**config.mk**
```make
export PLATFORM = asap7
export DESIGN_NAME = inv_mix_columns_seq
export DESIGN_NICKNAME = d
export VERILOG_FILES = /design/src/rtl/inv_mix_columns_seq.sv
export SDC_FILE = /design/constraint.sdc
export NUM_CORES = 1
export LEC_CHECK = 0
export BUFFER_PORTS_ARGS = -buffer_cell BUFx2_ASAP7_75t_R
export CAP_MARGIN = 20
export CORE_MARGIN = 1
export CORE_UTILIZATION = 56
export CORNER = WC
export CTS_BUF_LIST = BUFx16f_ASAP7_75t_R
export DETAILED_ROUTE_END_ITERATION = 8
export PLACE_DENSITY = 0.82
export SKIP_LAST_GASP = 1
export SLEW_MARGIN = 40
export SYNTH_ARGS = -nofsm -noshare
export SYNTH_HDL_FRONTEND = slang
export SYNTH_SLANG_ARGS = --single-unit
```
**constraint.sdc**
```tcl
# times in ps, capacitances in fF
create_clock -name i_clk -period 1280 [get_ports i_clk]
set_input_delay 192 -clock i_clk [delete_from_list [all_inputs] [get_ports i_clk]]
set_output_delay 192 -clock i_clk [all_outputs]
set_load 1 [all_outputs]
```
**src/rtl/inv_mix_columns_seq.sv**
```systemverilog
//------------------------------------------------------------------------------
// inv_mix_columns_seq
//
// Sequential AES InvMixColumns stage for the decryption round. It sits between
// InvShiftRows/InvSubBytes and AddRoundKey. One 128-bit state is accepted
// through a valid/ready handshake and copied into a working register. The
// columns are then transformed in place, COLS_PER_CYCLE columns per clock, and
// the result is offered through an output valid/ready handshake.
//
// Byte layout (for both din and dout):
//   column k = [32k+31:32k]
//   row 0    = [32k+31:32k+24]
//   row 3    = [32k+7:32k]
//
// Parameters
//   COLS_PER_CYCLE : columns transformed per CALC cycle. Legal values are 1, 2
//                    and 4; any other value stops elaboration.
//
// Ports
//   i_clk       : rising-edge clock
//   i_rst_n     : asynchronous active-low reset
//   i_in_valid  : i_din carries a state to transform
//   o_in_ready  : block can accept a state (high only in IDLE)
//   i_din       : input state
//   o_out_valid : o_dout holds a completed result
//   i_out_ready : downstream accepts o_dout
//   o_dout      : transformed state, driven straight from the working register
//   o_busy      : high while in CALC or DONE
//------------------------------------------------------------------------------
module inv_mix_columns_seq #(
   parameter int COLS_PER_CYCLE = 1
) (
   input  logic         i_clk,
   input  logic         i_rst_n,
   input  logic         i_in_valid,
   output logic         o_in_ready,
   input  logic [127:0] i_din,
   output logic         o_out_valid,
   input  logic         i_out_ready,
   output logic [127:0] o_dout,
   output logic         o_busy
);

   // Reject unsupported column rates at elaboration time.
   generate
      if ((COLS_PER_CYCLE != 1) && (COLS_PER_CYCLE != 2) && (COLS_PER_CYCLE != 4)) begin : g_bad_cols_per_cycle
         $error("inv_mix_columns_seq: COLS_PER_CYCLE must be 1, 2 or 4");
      end
   endgenerate

   // The column counter is 2 bits wide, so the step wraps naturally. With
   // four columns per cycle the step is 0 and the counter stays at 0.
   localparam logic [1:0] COL_STEP     = 2'(COLS_PER_CYCLE);
   localparam logic [1:0] LAST_COL_CNT = 2'(4 - COLS_PER_CYCLE);

   typedef enum logic [1:0] {
      ST_IDLE = 2'd0,
      ST_CALC = 2'd1,
      ST_DONE = 2'd2
   } state_t;

   state_t       r_state;
   logic [1:0]   r_col_cnt;
   logic [127:0] r_work;
   logic         r_in_ready;
   logic         r_out_valid;
   logic         r_busy;

   logic [127:0] w_work_next;
   logic [1:0]   w_col_idx;

   //---------------------------------------------------------------------------
   // GF(2^8) helpers, using the reduction polynomial 0x11B. Every product is
   // built from one xtime chain (x2, x4, x8) of the input byte.
   //---------------------------------------------------------------------------
   function automatic logic [7:0] xtime(input logic [7:0] b);
      return {b[6:0], 1'b0} ^ (b[7] ? 8'h1B : 8'h00);
   endfunction

   function automatic logic [31:0] inv_mix_col(input logic [31:0] col);
      logic [7:0] a   [4];
      logic [7:0] x2  [4];
      logic [7:0] x4  [4];
      logic [7:0] x8  [4];
      logic [7:0] m09 [4];
      logic [7:0] m0b [4];
      logic [7:0] m0d [4];
      logic [7:0] m0e [4];
      logic [7:0] r   [4];
      for (int i = 0; i < 4; i++) begin
         a[i]   = col[31-8*i -: 8];
         x2[i]  = xtime(a[i]);
         x4[i]  = xtime(x2[i]);
         x8[i]  = xtime(x4[i]);
         m09[i] = x8[i] ^ a[i];
         m0b[i] = x8[i] ^ x2[i] ^ a[i];
         m0d[i] = x8[i] ^ x4[i] ^ a[i];
         m0e[i] = x8[i] ^ x4[i] ^ x2[i];
      end
      r[0] = m0e[0] ^ m0b[1] ^ m0d[2] ^ m09[3];
      r[1] = m09[0] ^ m0e[1] ^ m0b[2] ^ m0d[3];
      r[2] = m0d[0] ^ m09[1] ^ m0e[2] ^ m0b[3];
      r[3] = m0b[0] ^ m0d[1] ^ m09[2] ^ m0e[3];
      return {r[0], r[1], r[2], r[3]};
   endfunction

   // Next working-register value: transform the columns selected by the
   // counter and leave the other columns untouched. The counter is always a
   // multiple of COLS_PER_CYCLE, so the selected index never passes column 3.
   always_comb begin
      w_work_next = r_work;
      w_col_idx   = 2'd0;
      for (int j = 0; j < COLS_PER_CYCLE; j++) begin
         w_col_idx = r_col_cnt + 2'(j);
         w_work_next[32*w_col_idx +: 32] = inv_mix_col(r_work[32*w_col_idx +: 32]);
      end
   end

   // Control FSM, working register and registered handshake outputs.
   always_ff @(posedge i_clk or negedge i_rst_n) begin
      if (!i_rst_n) begin
         r_state     <= ST_IDLE;
         r_col_cnt   <= 2'd0;
         r_work      <= 128'd0;
         r_in_ready  <= 1'b1;
         r_out_valid <= 1'b0;
         r_busy      <= 1'b0;
      end else begin
         case (r_state)
            ST_IDLE: begin
               if (i_in_valid && r_in_ready) begin
                  r_work     <= i_din;
                  r_col_cnt  <= 2'd0;
                  r_state    <= ST_CALC;
                  r_in_ready <= 1'b0;
                  r_busy     <= 1'b1;
               end else begin
                  r_state <= ST_IDLE;
               end
            end
            ST_CALC: begin
               r_work <= w_work_next;
               if (r_col_cnt == LAST_COL_CNT) begin
                  // Column 3 is written in this cycle.
                  r_col_cnt   <= 2'd0;
                  r_state     <= ST_DONE;
                  r_out_valid <= 1'b1;
               end else begin
                  r_col_cnt <= r_col_cnt + COL_STEP;
               end
            end
            ST_DONE: begin
               if (i_out_ready) begin
                  r_state     <= ST_IDLE;
                  r_out_valid <= 1'b0;
                  r_in_ready  <= 1'b1;
                  r_busy      <= 1'b0;
               end else begin
                  r_state <= ST_DONE;
               end
            end
            default: begin
               // An unreachable encoding recovers to IDLE and drops the block.
               r_state     <= ST_IDLE;
               r_col_cnt   <= 2'd0;
               r_in_ready  <= 1'b1;
               r_out_valid <= 1'b0;
               r_busy      <= 1'b0;
            end
         endcase
      end
   end

   assign o_in_ready  = r_in_ready;
   assign o_out_valid = r_out_valid;
   assign o_busy      = r_busy;
   assign o_dout      = r_work;

endmodule

```
==> results of run 1 <==
==> per-layer routing <==
metal / up-vias / share of wire
M5: 0 / 0.039
M4: 203 / 0.18
M1: 3923 / -
M6: 0 / 0
M7: - / 0
M3: 1303 / 0.48
M2: 6166 / 0.30
==> Yosys cell counts <==
cell,count,area [µm²]
BUFx3,9,0.787
OAI21x1,1,0.117
INVx1,136,5.95
AO21x1,12,1.05
XOR2x2,44,7.06
DFFASRHQNx1,135,51.2
NOR2x2,13,1.90
NOR2x1,116,10.1
BUFx12f,3,0.787
OA21x2,7,0.714
OR2x2,4,0.350
TIEHIx1,1,0.0437
AND2x2,1,0.0875
XNOR2x1,27,4.72
XOR2x1,6,1.05
AND3x1,32,2.80
AND4x1,1,0.102
BUFx6f,4,0.583
BUFx2,50,3.65
OR3x1,3,0.262
AO221x2,14,2.25
BUFx4f,1,0.117
NAND2x1,65,5.69
AO32x1,1,0.117
XNOR2x2,132,21.2
OA211x2,64,7.46
AO221x1,111,16.2
==> cell families (layout without fill, tap and decap cells) <==
family,Yosys count,in the layout,share of synthesized area
compound gates,210,210,0.191
xor+xnor,209,209,0.232
buf+inv,203,462,0.0811
flops,135,135,0.350
other cells,1,135,0.000299
simple gates,235,235,0.146
==> through the flow <==
stage,util,instances
after global placement,0.664,1455
after global routing,0.702,1504
after CTS,0.695,1498
after detailed placement,0.669,1466
final,0.702,1504
after floorplan,-,1127
==> worst min path at each step <==
| stage | end | cells past startpoint |
|---|---|---|
| 5_1_grt | o_dout[42]$_DFFE_PN0P_ | 1 |
| 3_5_place_dp | o_busy$_DFFE_PN0P_ | 2 |
| 4_1_cts | o_busy$_DFFE_PN0P_ | 2 |
| 6_report | o_dout[42]$_DFFE_PN0P_ | 1 |
| 2_1_floorplan | o_busy$_DFFE_PN0P_ | 2 |
| 3_3_place_gp | o_busy$_DFFE_PN0P_ | 2 |
==> area by class of cell <==
| type | instances | share of cell area |
|---|---|---|
| Timing Repair Buffer | 294 | 0.130 |
| Tap cell | 118 | 0.0191 |
| Multi-Input combinational cell | 654 | 0.463 |
| Clock buffer | 17 | 0.0303 |
| Sequential cell | 135 | 0.284 |
| Inverter | 136 | 0.0331 |
| Clock inverter | 15 | 0.00729 |
| Tie cell | 135 | 0.0328 |
==> flip-flops by register name, summed over array words and instances, names as in the netlist <==
signal and cells:
o_in_ready 1, o_busy 1, o_out_valid 1, o_dout 128, r_state 2, r_col_cnt 2
==> results_dict.tcl, run 1 <==
set metrics [dict create \
    run_status "complete, no violations" \
    cts_resized 0 \
    rsz0062_at_grt "false" \
    wl_per_cell_um 2.69 \
    slowest_stage "DFFASRHQNx1" \
    portBuffers 262 \
    finalCritPeriodShare 0.687 \
    ant_nets 0 \
    min_period_ps 880 \
    fin_nets 1505 \
    first_global_vias 10500 \
    cts_setup_buffers 0 \
    cts_tree "built" \
    clockRootBuffer "BUFx16f" \
    place_ws_ps 429 \
    grt-ovfl-total 0 \
    fin_ws_ps 400 \
    remaining_drc_errors 0 \
    gp_congestion 0.598 \
    ys_warn_count 1 \
    ys_ff_latch 135 \
    critical_path_depth 13 \
    dieHeight_um 18.2 \
    wl_um 4050 \
    grt_usage 0.146 \
    regToRegStartpoint "r_col_cnt[0]$_DFFE_PN0P_" \
    cp_cell_sequence "BUFx3, BUFx3, BUFx6f, NAND2x1, OA211x2, NOR2x2, XNOR2x2, XNOR2x2, XNOR2x1, XNOR2x1, XOR2x1, XNOR2x1, AO221x2" \
    cp-startpoint "r_col_cnt[0]$_DFFE_PN0P_" \
    critPathArrivalTime_ps 927 \
    cts_hold_buf 0 \
    grt_busiest_layer "M2" \
    m2Wirelength_um 1210 \
    diodes 0 \
    h-tree-depth 4 \
    crit_end "o_dout[4]$_DFFE_PN0P_" \
    use_m3 0.296 \
    crit_top_cell "XNOR2x1" \
    clk_latency_ps 85 \
    grt_pass1_wl_um 5900 \
    cp_slowest_stage_delay_ps 114 \
    multiInputGateArea_um2 83.2 \
    rrSetupSlack_ps 400 \
    path_delay_family "XOR/XNOR gates" \
    hold_path_class "in -> async" \
    timing.hold.ws_ps 93.4 \
    m2_usage 0.338 \
    maxCapViolCount 0 \
    rows 59 \
    start_util 0.571 \
    clkSinkCount 135 \
    die_area_um2 330 \
    synthCells 993 \
    fillers 1280 \
    drive_gt1_frac 0.436 \
    wl_m3_um 1940 \
    seq_area_um2 51.2 \
    setup_viol_count_final 0 \
    grt_max_degree 71 \
    dr.pass1.iters 4 \
    synth_seq_area_share 0.350 \
    crit_type "reg -> reg" \
    layout_commonest_cell "BUFx2" \
    final_area_um2 180 \
    detail_route.vias_per_cell 7.71 \
    syn_avg_cell_area_um2 0.147 \
    netlist_area_um2 146 \
    cp.required_ps 1327 \
    drt_iter0_markers 479 \
    finalClockSkew_ps 8.39 \
    path_clk_slew_ps 19 \
    detailed_place.area_um2 171 \
    m4_usage 0.0500 \
    syn_to_final_growth_pct 22.9 \
    core_um2 256 \
    place_hpwl_um 3040 \
    worst_pin_slew_ps 191 \
    rr_worst_depth 13 \
    rr_endpoint "o_dout[4]$_DFFE_PN0P_" \
    cp_num_buf_inv 3 \
    tns_ps 0 \
    wl_m4_um 749 \
    relSlewSlack 0.403 \
    cp-start-kind "register" \
    cts_made_buffers 17 \
    ys_types 27 \
    cts_max_path_buffers 2 \
    final_cell_mix "BUFx2 (268), INVx1 (137), DFFASRHQNx1 (135), TIEHIx1 (135), XNOR2x2 (132)" \
    die_w_um 18.2 \
    vias 11600 \
    path_max_fanout 59 \
    ios 263 \
    fmax_mhz 1140 \
    critPathCaptureType "register" \
    finalHoldViolCount 0 \
    drv_slew 0 \
]
Power of run 1 is not shown: default switching activity piles up to over one toggle a cycle in this logic, so the estimate is an artifact.
==> inputs of run 2 (changes only) <==
ABC_AREA = 1   (was not set)
CORE_UTILIZATION = 52   (was 56)
PLACE_DENSITY = 0.79   (was 0.82)
clock period = 710 ps   (was 1280 ps; I/O delays follow)
==> results_dict.tcl, run 2 <==
set metrics [dict create \
    cp.required_ps 753 \
    grt_busiest_layer "M2" \
    wl_um 4990 \
    yosys.area_share.simple 0.136 \
    drt_iter0_markers 283 \
    first_global_vias 12500 \
    rows 67 \
    hold_path_class "in -> async" \
    rsz0062_at_grt "true" \
    cts_tree "built" \
    cp-start-kind "register" \
    synthCells 1233 \
    use_m3 0.294 \
    critPathArrivalTime_ps 734 \
    core_um2 330 \
    synth_seq_area_share 0.293 \
    yosys.area_share.adder 0 \
    die_w_um 20.3 \
    synthFlopType "DFFASRHQNx1" \
    final-instance-count-excl-fill 1826 \
    maxCapViolCount 0 \
    ys_types 32 \
    die_area_um2 413 \
    h-tree-depth 4 \
    syn_to_final_growth_pct 23.2 \
    drv_slew 0 \
    ant_nets 0 \
    fmax_mhz 1450 \
    start_util 0.529 \
    setup_viol_count_final 0 \
    run_status "complete, no violations" \
    portBuffers 262 \
    crit_type "reg -> reg" \
    m2_usage 0.335 \
    gp_congestion 0.635 \
    clockRootBuffer "BUFx16f" \
    finalCritPeriodShare 0.974 \
    cts_max_path_buffers 2 \
    fin_nets 1813 \
    cts_hold_buf 0 \
    yosysTopAreaCell "DFFASRHQNx1" \
    ys_warn_count 1 \
    cp_cell_sequence "BUFx6f, BUFx10, NOR2x1, INVx1, AOI21x1, NOR2x2, NAND2x1, AOI21x1, BUFx2, OAI21x1, NAND2x2, OAI21x1, AOI21x1, NOR2x1, XOR2x2, OAI21x1" \
    clkSinkCount 135 \
    grt_usage 0.145 \
    worst_pin_slew_ps 183 \
    cp_slowest_stage_delay_ps 91 \
    synth_top_cells_by_count "XOR2x2 (205), INVx1 (170), OAI21x1 (162)" \
    path_max_fanout 25 \
    finalHoldViolCount 0 \
    diodes 0 \
    finalClockSkew_ps 7.49 \
    synth_top_area_frac 0.293 \
    dp_cells 1783 \
    vias 14000 \
    synth_compound_area_frac 0.282 \
    place_hpwl_um 4060 \
    slowest_stage "DFFASRHQNx1" \
    grt_pass1_wl_um 7280 \
    ios 263 \
    drive_gt1_frac 0.401 \
    final_cell_mix "BUFx2 (310), XOR2x2 (205), INVx1 (166), OAI21x1 (162)" \
    grt-ovfl-total 0 \
    path_clk_slew_ps 18 \
    detail_route.vias_per_cell 7.68 \
    dr.pass1.iters 4 \
    critPathCaptureType "register" \
    relSlewSlack 0.428 \
    min_period_ps 692 \
    ys_ff_latch 135 \
    cts_made_buffers 17 \
    synthArstFlopShare 1.00 \
    grt_max_degree 59 \
    yosysMostFrequentCell "XOR2x2" \
    netlist_top_cells_area "DFFASRHQNx1 (29%), XOR2x2 (19%), AOI22x1 (11%), OAI21x1 (11%), NOR2x1 (4.9%)" \
    synth_comb_area_leader "compound AO/OA/AOI/OAI gates" \
    layout_commonest_cell "BUFx2" \
    netlist_area_um2 175 \
    synth-xor-area-share 0.214 \
    m4_usage 0.0394 \
    post-route-util 0.652 \
    fillers 1670 \
    syn_avg_cell_area_um2 0.142 \
    clk_latency_ps 84 \
    dieHeight_um 20.3 \
    remaining_drc_errors 0 \
    largest_reg_flops 128 \
    wl_per_cell_um 2.73 \
]
run 2: changes by cell type after synthesis, sizes merged, moves of 32 or more:
cell and change:
XOR2 +162, OAI21 +161, XNOR2 -139, AOI22 +130, AO221 -109, OA211 -64
AOI21 +45, INV +41, NAND2 +32
run 2: what timing repair did:
| item | CTS | global route |
|---|---|---|
| endpoints found under the setup margin | 6 | 40 |
| setup buffers | 0 | 5 |
| pin swaps | 0 | 4 |
| gates resized for setup | 2 | 12 |
run 2: routing by layer:
metal | routed length, µm | up-vias
M1 | - | 4807
M4 | 746 | 216
M6 | 1 | 0
M5 | 201 | 4
M3 | 2450 | 1328
M7 | 0 | -
M2 | 1590 | 7671
run 2: layout make-up:
type                       count  area, µm²  share of cell area
clock buffer                  17       5.45              0.0253
multi-input combinational    867        111               0.516
tie                          135       5.90              0.0274
sequential                   135       51.2               0.238
clock inverter                13       1.05             0.00488
tap                          134       3.91              0.0182
timing repair buffer         348       28.5               0.132
inverter                     177       8.21              0.0382
run 2: worst paths after layout:
kind / start / end / slack, ps / cells after the start
max: r_col_cnt[0]$_DFFE_PN0P_ / o_dout[4]$_DFFE_PN0P_ / 18 / 16
min: i_rst_n / o_dout[54]$_DFFE_PN0P_ / 23 / 1
max reg2reg: r_col_cnt[0]$_DFFE_PN0P_ / o_dout[4]$_DFFE_PN0P_ / 18 / 16
min reg2reg: o_dout[73]$_DFFE_PN0P_ / o_dout[73]$_DFFE_PN0P_ / 86 / 1
max in group asynchronous: i_rst_n / o_dout[108]$_DFFE_PN0P_ / 465 / 4
min in group i_clk: i_din[23] / o_dout[23]$_DFFE_PN0P_ / 53 / 3
run 2: kinds of logic after synthesis:
| group | Yosys count |
|---|---|
| AOI/OAI and AO/OA | 389 |
| and+or+nand+nor | 246 |
| buffers and inverters | 230 |
| other | 1 |
| DFF | 135 |
| xor gates and xnor gates | 232 |
run 2: worst max-delay path, delay by kind of cell, from the launching register on:
family / cells / cell delay [ps]
AOI/OAI and AO/OA: 6 / 148
xor gates and xnor gates: 1 / 59
buffers and inverters: 4 / 165
DFF: 1 / 91
and+or+nand+nor: 5 / 170
run 2: metrics by stage:
stage / setup WS (ps) / cell area (µm²) / hold WS, ps / TNS, ps
floorplan: 35.7 / 181 / 63.7 / 0
finish: 18.5 / 215 / 22.8 / 0
global route: -1.15 / 215 / 18.8 / -3.78
global placement: 4.58 / 204 / 84.3 / 0
detailed placement: -5.86 / 205 / 85.0 / -10.7
CTS: 0.727 / 212 / 49.2 / 0
Power of run 2 is left out for the same reason.
==> inputs of run 3 (changes only) <==
REMOVE_ABC_BUFFERS = 1   (was not set)
==> results_dict.tcl, run 3 (synthesized netlist as in run 2, its figures left out) <==
set metrics [dict create \
    rr_endpoint "o_dout[68]$_DFFE_PN0P_" \
    layout_commonest_cell "BUFx2" \
    grt_usage 0.140 \
    dieHeight_um 20.3 \
    m4_usage 0.0448 \
    grt-ovfl-total 0 \
    detailed_place.area_um2 205 \
    ant_nets 0 \
    die_w_um 20.3 \
    vias 13700 \
    hold_path_class "in -> async" \
    place_hpwl_um 3800 \
    finalCritPeriodShare 0.980 \
    syn_to_final_growth_pct 23.0 \
    clockRootBuffer "BUFx16f" \
    final_area_um2 215 \
    final-instance-count-excl-fill 1833 \
    wl_um 4790 \
    cts_tree "built" \
    setup_viol_count_final 0 \
    core_um2 330 \
    wl_per_cell_um 2.61 \
    diodes 0 \
    portBuffers 262 \
    die_area_um2 413 \
    drive_gt1_frac 0.404 \
    finalHoldViolCount 0 \
    use_m3 0.280 \
    fillers 1714 \
    run_status "complete, no violations" \
    maxCapViolCount 0 \
    largest_reg_flops 128 \
    fin_nets 1819 \
    ios 263 \
    detail_route.vias_per_cell 7.48 \
    cts_max_path_buffers 2 \
    cp-start-kind "register" \
    rows 67 \
    cp.required_ps 754 \
    regToRegStartpoint "r_col_cnt[1]$_DFFE_PN0P_" \
    clk_latency_ps 92 \
    min_period_ps 696 \
    remaining_drc_errors 0 \
    path_max_fanout 6 \
    cp-startpoint "r_col_cnt[1]$_DFFE_PN0P_" \
    final_cell_mix "BUFx2 (318), XOR2x2 (205), INVx1 (165), OAI21x1 (162)" \
    path_clk_slew_ps 17 \
    crit_end "o_dout[68]$_DFFE_PN0P_" \
    critPathCaptureType "register" \
    first_global_vias 12700 \
    grt_pass1_wl_um 7090 \
    dr.pass1.iters 4 \
    clkSinkCount 135 \
    start_util 0.529 \
    grt_busiest_layer "M2" \
    fmax_mhz 1440 \
    grt_max_degree 49 \
    finalClockSkew_ps 13.5 \
    relSlewSlack 0.405 \
    drv_slew 0 \
    worst_pin_slew_ps 191 \
    rr_worst_depth 15 \
    cts_made_buffers 17 \
    drt_iter0_markers 246 \
    rrSetupSlack_ps 14 \
    crit_type "reg -> reg" \
    critPathArrivalTime_ps 740 \
    m2_usage 0.323 \
    gp_congestion 0.625 \
    dp_cells 1773 \
    h-tree-depth 4 \
    timing.hold.ws_ps 17.1 \
]
## run 3: changes by cell type in the layout (fill, tap and decap cells not counted), sizes merged
cell / before / now
BUF: 365 / 371
INV: 189 / 190
## run 3: through the flow
step,util,setup WS (ps),setup TNS [ps]
global route,0.651,-1.58,-2.21
finish,0.651,14.5,0
floorplan,-,-1321,-163704
detailed placement,0.620,-10.6,-28.9
global placement,0.618,7.11,0
CTS,0.640,-0.491,-0.949
## run 3: repair_timing
action	in CTS	in global routing
resized for setup	1	20
hold buffers	0	0
setup endpoints to repair	7	74
setup buffers	0	27
pin swaps	1	18
## run 3: per-layer routing
metal	vias to the layer above	share of wire	wire [µm]
M1	4818	-	-
M4	174	0.15	727
M2	7496	0.33	1580
M6	0	0	0
M3	1229	0.48	2300
M5	2	0.038	180
M7	-	0	0
## run 3: cell type report
cell class / instances / area [µm²] / share of cell area
clock buffer: 17 / 5.45 / 0.0254
clock inverter: 14 / 1.06 / 0.00495
inverter: 177 / 8.22 / 0.0383
multi-input combinational: 867 / 111 / 0.517
sequential: 135 / 51.2 / 0.238
tap: 134 / 3.91 / 0.0182
tie: 135 / 5.90 / 0.0275
timing repair buffer: 354 / 28.1 / 0.131
## run 3: worst min-delay path by stage
stage	start	to	slack (ps)	cells after the start
6_report	i_rst_n	o_dout[87]$_DFFE_PN0P_	17	1
5_1_grt	i_rst_n	o_dout[106]$_DFFE_PN0P_	13	1
4_1_cts	i_rst_n	o_dout[106]$_DFFE_PN0P_	13	1
3_5_place_dp	o_dout[73]$_DFFE_PN0P_	o_dout[73]$_DFFE_PN0P_	84	1
3_3_place_gp	o_dout[73]$_DFFE_PN0P_	o_dout[73]$_DFFE_PN0P_	83	1
2_1_floorplan	i_rst_n	o_in_ready$_DFFE_PN1P_	64	0
## run 3: worst max-delay path: stages (launching register included)
cell and delay, ps:
DFFASRHQNx1 97, BUFx6f 44, INVx3 25, NOR2x2 37
BUFx2 49, AOI22x1 25, NAND2x1 33, XOR2x2 77
INVx1 39, NAND3x1 50, AOI21x1 30, INVx1 21
AOI21x1 17, NOR2x1 24, XOR2x2 54, OAI21x1 22
Power of run 3 is left out for the same reason.
